--- src/rtl/mux4_rr_sched.sv ---
// Round-robin scheduler driving the S/En pins of a shared 4:1 mux, with a one-cycle
// break-before-make gap between owners. Optional hold timeout under MUX4_SCHED_TIMEOUT_EN.
module mux4_rr_sched #(
    parameter int MAX_HOLD = 8
) (
    input  logic       Clk,
    input  logic       Rst_n,
    input  logic [3:0] Req,
    input  logic       Done,
    output logic [1:0] S,
    output logic       En,
    output logic [3:0] Gnt,
    output logic       Busy,
    output logic       Tmo
);

    typedef enum logic [1:0] {IDLE, GRANT, GAP} state_t;

    state_t     state;
    logic [1:0] last;
    logic [1:0] win;
    logic [1:0] idx;
    logic       tmo_hit;
    logic       rel;

    if (MAX_HOLD < 2 || MAX_HOLD > 255) begin : g_bad_max_hold
        $error("mux4_rr_sched: MAX_HOLD must be in 2..255");
    end

`ifdef MUX4_SCHED_TIMEOUT_EN
    logic [7:0] hold_cnt;
    assign tmo_hit = (hold_cnt == 8'(MAX_HOLD));
`else
    assign tmo_hit = 1'b0;
    assign Tmo     = 1'b0;
`endif

    // Scan from last+4 down to last+1 so the nearest requester after last wins;
    // last+4 == last, which gives the previous owner lowest priority.
    always_comb begin
        win = last;
        idx = last;
        for (int k = 4; k >= 1; k--) begin
            idx = last + 2'(k);
            if (Req[idx]) win = idx;
        end
    end

    assign rel = Done | ~Req[S] | tmo_hit;

    always_ff @(posedge Clk) begin
        if (!Rst_n) begin
            state <= IDLE;
            S     <= 2'b00;
            En    <= 1'b1;
            Gnt   <= 4'b0000;
            Busy  <= 1'b0;
            last  <= 2'd3;
`ifdef MUX4_SCHED_TIMEOUT_EN
            hold_cnt <= 8'd0;
            Tmo      <= 1'b0;
`endif
        end else begin
`ifdef MUX4_SCHED_TIMEOUT_EN
            Tmo <= 1'b0;
`endif
            case (state)
                GRANT: begin
                    if (rel) begin
                        state <= GAP;
                        Gnt   <= 4'b0000;
                        En    <= 1'b1;
`ifdef MUX4_SCHED_TIMEOUT_EN
                        // Pulse only when the timeout alone ended the grant.
                        Tmo <= tmo_hit & ~Done & Req[S];
`endif
                    end
`ifdef MUX4_SCHED_TIMEOUT_EN
                    if (!rel && hold_cnt != 8'(MAX_HOLD)) hold_cnt <= hold_cnt + 8'd1;
`endif
                end
                default: begin
                    if (|Req) begin
                        state <= GRANT;
                        S     <= win;
                        Gnt   <= 4'b0001 << win;
                        En    <= 1'b0;
                        Busy  <= 1'b1;
                        last  <= win;
`ifdef MUX4_SCHED_TIMEOUT_EN
                        hold_cnt <= 8'd1;
`endif
                    end else begin
                        state <= IDLE;
                        Busy  <= 1'b0;
                    end
                end
            endcase
        end
    end

endmodule

--- config.mk ---
export PLATFORM = ihp-sg13g2
export DESIGN_NAME = mux4_rr_sched
export DESIGN_NICKNAME = d
export VERILOG_FILES = /design/src/rtl/mux4_rr_sched.sv
export SDC_FILE = /design/constraint.sdc
export NUM_CORES = 1
export LEC_CHECK = 0
export BUFFER_PORTS_ARGS = -buffer_cell sg13g2_buf_2
export CORE_AREA = 20 20 83 86
export CTS_BUF_LIST = sg13g2_buf_16
export DETAILED_ROUTE_END_ITERATION = 6
export DIE_AREA = 0 0 103 106
export GPL_ROUTABILITY_DRIVEN = 0
export PLACE_DENSITY_LB_ADDON = 0.25
export SYNTH_ARGS = -nofsm -noshare
export SYNTH_HDL_FRONTEND = slang
export SYNTH_SLANG_ARGS = --single-unit
export TNS_END_PERCENT = 20
--- constraint.sdc ---
create_clock -name Clk -period 1.1 [get_ports Clk]
set_clock_uncertainty 0.1 [all_clocks]
set_input_delay 0.11 -clock Clk [delete_from_list [all_inputs] [get_ports Clk]]
set_output_delay 0.11 -clock Clk [all_outputs]
set_load 0.02 [all_outputs]
==> impl_metrics.ini, run 1 <==
[run_status]
outcome = finished clean

[yosys]
postSynthCellCount = 79
synth_warnings = 1
synth_top_area_share_pct = 47.0
netlist_top_cells_count = o21ai_1 (14), dfrbpq_1 (12), and2_1 (6)
netlist_area_mm2 = 0.00125
ys_seq_area_share_pct = 47.0
synth_seq_cells = 12
yosys-top-cells-area = dfrbpq_1 (47%), o21ai_1 (10%), and2_1 (4.4%), a21oi_1 (3.6%), nand2b_1 (3.6%)
synth.most_common_cell = o21ai_1
synthDistinctLibCells = 25
synth_ff_type = dfrbpq_1
synth_area_leader_cell = dfrbpq_1
syn_avg_cell_area_um2 = 15.8

[sta]
fin_setup_tns_ns = 0
worst_slack_ns = 0.0799
hold_slack_ns = 0.0904
slew_headroom_pct = 93.5
min_period_ns = 1.02
clock.fmax_mhz = 980
worstMarginPinSlew_ns = 0.164
grt_setup_unrepaired = false
hold_viol_final = 0
drv_fanout = 0
slew_violations = 0
finalCritPeriodShare_pct = 92.7
finalSetupViolCount = 0

[global_route]
grt_max_degree = 9
grt_pass1_wl_mm = 3.45
antenna_found_initial = 0
grt_usage_pct = 3.01
grt_pass1_vias = 580
grt_overflow = 0

[routing]
vias = 591
routed_wl_mm = 2.21
viasPerCell = 5.58
avgRoutedWirePerCell_um = 20.8
firstDrtPassIters = 2
detail-route-antenna-nets = 0
drc = 0
route.metal3.wl_mm = 1.10
drtIter0Drc = 32
route.metal4.wl_um = 14
wl_metal2_mm = 1.10

[clocking]
root_buffer = buf_16
clock-sinks = 12
post-cts-setup-buffer-count = 0
cts_max_level = 1
path_clk_slew_ns = 0.02
cts_buffer_depth = 2
cts_resized = 0
cts_tree = built
cts_hold_buf = 0
insertion_delay_ns = 0.12
numCtsBuffers = 3

[worst_setup_path]
arrival_ns = 0.92
path_class = flop to flop
r2r_start = S[1]
end_kind = flop
cp.required_ns = 1.00
worstPathMaxFanout = 5
crit_start = S[1]
critPathLaunchType = flop
crit_path_frequent_cell = o21ai_1
crit_slowest_cell = mux4_1
slowest_delay_ns = 0.27
path_cells = mux4_1 -> and3_2 -> o21ai_1 -> o21ai_1

[power_and_ir_drop]
ir_drop_uv = 2470
total_power_mw = 1.38
p_leak_nw = 145
power_density_mw_per_mm2 = 885

[finish]
fin_area_mm2 = 0.00156
nNetsFinal = 115
fill_cells = 244
multiInputGateArea_um2 = 579
diodes = 0
drive_gt1_share_pct = 19.8
regArea_um2 = 590
area_delta_synth_final_pct = 25.1

[worst_hold_path]
min_from = Rst_n
hold_class = input pin to flop

[placed_design]
place_hpwl_mm = 1.84
post-place-ws_ns = 0.0508
dpl_cell_area_mm2 = 0.00143
port_buffers = 14

[run]
max_cap_viol_count = 0

[die]
tap_cells = 0
core_mm2 = 0.00377
die_x_um = 103
die_h_um = 106
dieArea_mm2 = 0.0109
start_util_pct = 33.1
rows = 16
io_pins = 16
[where the power goes]
| group | switching (mW) | internal (mW) | total, mW |
|---|---|---|---|
| Sequential | 0.0256 | 0.648 | 0.673 |
| Clock | 0.127 | 0.397 | 0.523 |
| Combinational | 0.104 | 0.0826 | 0.187 |
[worst max-delay path: cells and delay by family (launching register included)]
kind	cells	cell delay, ns
multiplexers	1	0.27
AO/OA/AOI/OAI	2	0.16
AND/OR/NAND/NOR	1	0.14
flip-flops	1	0.23
[cell type report]
class | instances | area share (%)
tie cells | 13 | 6.03
clock buffers | 3 | 8.70
repair buffers | 17 | 9.51
inverters | 3 | 1.04
flip-flops and latches | 12 | 37.7
multi-input cells | 58 | 37.0
[logic make-up (layout without fill, tap and decap cells)]
group	count (synthesis)	count (layout)	share of synthesized area [%]
AOI/OAI and AO/OA	22	22	16.8
buffers and inverters	7	23	5.52
DFF	12	12	47.0
muxes	1	1	3.05
other	2	13	1.16
and+or+nand+nor	35	35	26.4
[metal layers]
metal,part of all wire [%],track usage [%],vias to the layer above
Metal4,0.63,0,0
Metal3,50,5.10,6
Metal1,-,-,324
Metal5,0,0,-
Metal2,50,7.22,261
[cell usage in the layout, fill, tap and decap left out, types with 2 or more instances in the layout]
| cell type | count |
|---|---|
| tiehi | 12 |
| a21o_1 | 3 |
| nand3b_1 | 2 |
| buf_16 | 3 |
| and2_1 | 6 |
| o21ai_1 | 14 |
| nand3_1 | 3 |
| a21oi_1 | 5 |
| buf_2 | 14 |
| inv_1 | 3 |
| buf_1 | 3 |
| dfrbpq_1 | 11 |
| nor2_1 | 5 |
| nand2b_1 | 5 |
| nand2_1 | 5 |
| nor3_1 | 2 |
[registers in the layout, summed over array words and instances (netlist names)]
name   flops
Gnt        4
S          2
state      2
En         1
Busy       1
last       2
[stage by stage]
stage               util, %  std cells
detailed placement     37.8        103
global placement       37.8        103
CTS                    41.4        106
floorplan                 -         90
finish                 41.4        106
global route           41.4        106
[final timing paths]
check	endpoint	slack (ns)	cells past startpoint
min	last[0]	0.09	2
max reg2reg	Gnt[1]	0.08	4
max	Gnt[1]	0.08	4
min reg2reg	Busy	0.23	2
Power figures use the tool's default switching activity.
==> run 2, diff against run 1 <==
--- a/config.mk
+++ b/config.mk
@@ -6,10 +6,10 @@
 export NUM_CORES = 1
 export LEC_CHECK = 0
 export BUFFER_PORTS_ARGS = -buffer_cell sg13g2_buf_2
-export CORE_AREA = 20 20 83 86
+export CORE_AREA = 18 18 81 84
 export CTS_BUF_LIST = sg13g2_buf_16
 export DETAILED_ROUTE_END_ITERATION = 6
-export DIE_AREA = 0 0 103 106
+export DIE_AREA = 0 0 99 102
 export GPL_ROUTABILITY_DRIVEN = 0
 export PLACE_DENSITY_LB_ADDON = 0.25
 export SYNTH_ARGS = -nofsm -noshare
==> impl_metrics.ini, run 2 (synthesized netlist as in run 1, its figures left out) <==
[run_status]
outcome = finished clean

[finish]
nNetsFinal = 115
drive_gt1_share_pct = 20.8
layout_common_cells = o21ai_1 (14), buf_2 (14), tiehi (12), dfrbpq_1 (11), and2_1 (6)
largest_register_ffs = 4
multiInputGateArea_um2 = 582
regArea_um2 = 590
max_flop_register = Gnt
fill_cells = 260
area_delta_synth_final_pct = 25.4
diodes = 0

[sta]
drv_fanout = 0
finalCritPeriodShare_pct = 92.7
finalSetupViolCount = 0
slew_headroom_pct = 92.7
worstMarginPinSlew_ns = 0.183
fin_setup_tns_ns = 0
hold_viol_final = 0
grt_setup_unrepaired = false
slew_violations = 0
min_period_ns = 1.02
clock.fmax_mhz = 980

[die]
die_x_um = 99
rows = 17
core_mm2 = 0.00401
io_pins = 16
dieArea_mm2 = 0.0101
die_h_um = 102
start_util_pct = 31.2
tap_cells = 0

[placed_design]
place_hpwl_mm = 1.81
port_buffers = 14

[worst_setup_path]
r2r_cells = 4
arrival_ns = 0.91
crit_start = S[1]
reg2reg_slack_ns = 0.08
end_kind = flop
path_class = flop to flop
critPathLaunchType = flop
worstPathMaxFanout = 5
endpoint = Gnt[1]
cp.required_ns = 0.99
reg2reg_to = Gnt[1]
r2r_start = S[1]

[global_route]
grt_max_degree = 9
grt_usage_pct = 3.56
antenna_found_initial = 0
grt_pass1_wl_mm = 3.89
grt_overflow = 0
grt_pass1_vias = 626

[clocking]
clock-sinks = 12
path_clk_slew_ns = 0.02
numCtsBuffers = 3
cts_max_level = 1
cts_tree = built
cts_buffer_depth = 2
root_buffer = buf_16
insertion_delay_ns = 0.12

[power_and_ir_drop]
ir_drop_uv = 6100
total_power_mw = 1.39
p_leak_nw = 161
power_density_mw_per_mm2 = 886

[routing]
firstDrtPassIters = 2
vias = 587
viasPerCell = 5.54
routed_wl_mm = 2.24
drc = 0
drtIter0Drc = 44
detail-route-antenna-nets = 0
avgRoutedWirePerCell_um = 21.1

[worst_hold_path]
hold_class = input pin to flop

[run]
max_cap_viol_count = 0
[run 2: cell count changes in the layout (fill, tap and decap cells not counted)]
cell,delta
nand2_2,+1
nand2_1,-1
[run 2: worst min-delay path by stage]
stage                     cells after the start  endpoint  startpoint
after global placement                        2      Busy        Busy
final                                         2   last[0]       Rst_n
after global routing                          2   last[0]       Rst_n
after detailed placement                      3      S[1]       Rst_n
after CTS                                     3      S[1]       Rst_n
after floorplan                               2  state[1]       Rst_n
[run 2: timing repair]
item	in CTS	in global routing
setup buffers	0	0
resized for setup	0	3
hold buffers	0	0
endpoints found under the setup margin	0	5
[run 2: layout make-up]
| cell class | count | share of cell area, % |
|---|---|---|
| Inverter | 3 | 1.04 |
| Tie cell | 13 | 6.02 |
| Timing Repair Buffer | 17 | 9.49 |
| Clock buffer | 3 | 8.68 |
| Sequential cell | 12 | 37.6 |
| Multi-Input combinational cell | 58 | 37.2 |
[run 2: worst max-delay path, cell delays in order, from the launching register on]
cell and delay [ns]:
dfrbpq_1 0.22, mux4_1 0.27, and3_2 0.14, o21ai_1 0.10, o21ai_1 0.06
[run 2: report_power, final]
group	internal, mW	switching [mW]
clock	0.397	0.128
sequential	0.648	0.0263
combinational	0.0836	0.106
total	1.13	0.260
[run 2: through the flow]
stage | instances | utilization, % | setup slack [ns] | hold slack (ns) | instance area [µm²]
floorplan | 90 | - | 0.110 | 0.128 | 1330
global placement | 103 | 35.6 | 0.0697 | 0.220 | 1430
detailed placement | 103 | 35.6 | 0.0572 | 0.221 | 1430
CTS | 106 | 39.0 | 0.0478 | 0.0908 | 1560
global route | 106 | 39.1 | 0.00149 | 0.117 | 1570
finish | 106 | 39.1 | 0.0798 | 0.0919 | 1570
[run 2: per-layer routing]
layer | vias up | GRT usage, % | routed length, µm
Metal5 | - | 0 | 0
Metal4 | 0 | 0 | 0
Metal3 | 0 | 5.95 | 1080
Metal2 | 264 | 8.51 | 1160
Metal1 | 323 | - | -
==> run 3, diff against run 2 <==
--- a/config.mk
+++ b/config.mk
@@ -11,6 +11,8 @@
 export DETAILED_ROUTE_END_ITERATION = 6
 export DIE_AREA = 0 0 99 102
 export GPL_ROUTABILITY_DRIVEN = 0
+export HOLD_SLACK_MARGIN = 0.1
+export MAX_ROUTING_LAYER = Metal4
 export PLACE_DENSITY_LB_ADDON = 0.25
 export SYNTH_ARGS = -nofsm -noshare
 export SYNTH_HDL_FRONTEND = slang
==> impl_metrics.ini, run 3 (synthesized netlist as in run 1, its figures left out) <==
[sta]
slew_headroom_pct = 93.0
finalSetupViolCount = 0
worstMarginPinSlew_ns = 0.175
finalCritPeriodShare_pct = 93.8
fin_setup_tns_ns = 0
slew_violations = 0
clock.fmax_mhz = 970
hold_viol_final = 0
grt_setup_unrepaired = false
min_period_ns = 1.03
drv_fanout = 0
hold_slack_ns = 0.102

[worst_setup_path]
reg2reg_slack_ns = 0.07
worstPathMaxFanout = 8
crit_start = last[1]
cp.required_ns = 0.98
arrival_ns = 0.91
critPathLaunchType = flop
endpoint = last[1]
r2r_cells = 5
r2r_start = last[1]
path_class = flop to flop
reg2reg_to = last[1]
end_kind = flop

[power_and_ir_drop]
power.combinational.fraction_pct = 13.7
ir_drop_uv = 6070
p_sw_share_pct = 18.6
p_switching_mw = 0.259
p_int_mw = 1.13
power_density_mw_per_mm2 = 878
p_leak_nw = 160
p_seq_share_pct = 48.6
p_clk_share_pct = 37.7

[clocking]
insertion_delay_ns = 0.12
cts_max_level = 1
cts_buffer_depth = 2
path_clk_slew_ns = 0.02
clock-sinks = 12
cts_tree = built
numCtsBuffers = 3
root_buffer = buf_16

[finish]
area_delta_synth_final_pct = 26.4
diodes = 0
multiInputGateArea_um2 = 579
nNetsFinal = 116
regArea_um2 = 590
drive_gt1_share_pct = 19.6
layout_common_cells = o21ai_1 (14), buf_2 (14), tiehi (12), dfrbpq_1 (11), and2_1 (6)
instances_no_fill = 107
max_flop_register = Gnt
largest_register_ffs = 4
fill_cells = 261

[worst_hold_path]
min_from = Rst_n
hold_class = input pin to flop

[routing]
drtIter0Drc = 46
avgRoutedWirePerCell_um = 21.3
route.metal3.wl_mm = 1.09
vias = 587
firstDrtPassIters = 4
routed_wl_mm = 2.28
route.metal4.wl_um = 11
detail-route-antenna-nets = 0
wl_metal2_mm = 1.17
drc = 0
viasPerCell = 5.49

[placed_design]
port_buffers = 14
dp.cells = 103
place_hpwl_mm = 1.81

[global_route]
grt_overflow = 0
grt_usage_pct = 4.94
grt_pass1_wl_mm = 3.92
antenna_found_initial = 0
grt_pass1_vias = 645
grt_max_degree = 9

[die]
rows = 17
start_util_pct = 31.2
io_pins = 16
dieArea_mm2 = 0.0101
core_mm2 = 0.00401
die_h_um = 102
die_x_um = 99
tap_cells = 0

[run_status]
outcome = finished clean

[run]
max_cap_viol_count = 0
run 3: power by group through the flow:
stage | registers (mW) | clock network (mW) | logic (mW)
2_1_floorplan | 0.685 | 0 | 0.127
4_1_cts | 0.673 | 0.534 | 0.190
6_report | 0.674 | 0.523 | 0.191
5_1_grt | 0.680 | 0.553 | 0.215
3_3_place_gp | 0.675 | 0 | 0.187
3_5_place_dp | 0.677 | 0 | 0.186
run 3: per-layer routing:
layer | track usage [%] | vias to the layer above | share of wire [%]
Metal5 | - | - | 0
Metal4 | 0 | 0 | 0.48
Metal3 | 5.98 | 2 | 48
Metal2 | 8.56 | 261 | 51
Metal1 | - | 324 | -
run 3: how the worst min path moves through the flow:
stage	end	depth (start not counted)
after floorplan	state[1]	2
after global placement	Busy	2
after detailed placement	S[1]	3
after CTS	Gnt[3]	3
after global routing	Gnt[3]	3
final	Gnt[3]	3
run 3: area by class of cell:
class                      count  area share, %
multi-input combinational     58           36.6
sequential                    12           37.3
tie                           13           5.97
clock buffer                   3           8.61
timing repair buffer          18           10.4
inverter                       3           1.03
run 3: worst max-delay path, cell delays in order (launching register included):
cell      delay [ns]
dfrbpq_2        0.22
buf_1           0.11
nand3b_1        0.08
nand3_1         0.11
nand2_1         0.14
o21ai_1         0.14
run 3: repair_timing:
| action | in CTS | in global routing |
|---|---|---|
| hold endpoints to repair | 4 | 0 |
| hold buffers | 1 | 0 |
| gates resized for setup | 0 | 2 |
| endpoints found under the setup margin | 0 | 5 |
| setup buffers | 0 | 0 |
run 3: through the flow:
| step | worst slack (ns) | cell area (µm²) | total power [mW] | util, % |
|---|---|---|---|---|
| after floorplan | 0.110 | 1330 | 0.812 | - |
| after global routing | 0.00180 | 1580 | 1.45 | 39.4 |
| after detailed placement | 0.0572 | 1430 | 0.863 | 35.6 |
| after global placement | 0.0697 | 1430 | 0.862 | 35.6 |
| final | 0.0686 | 1580 | 1.39 | 39.4 |
| after CTS | 0.0478 | 1580 | 1.40 | 39.4 |
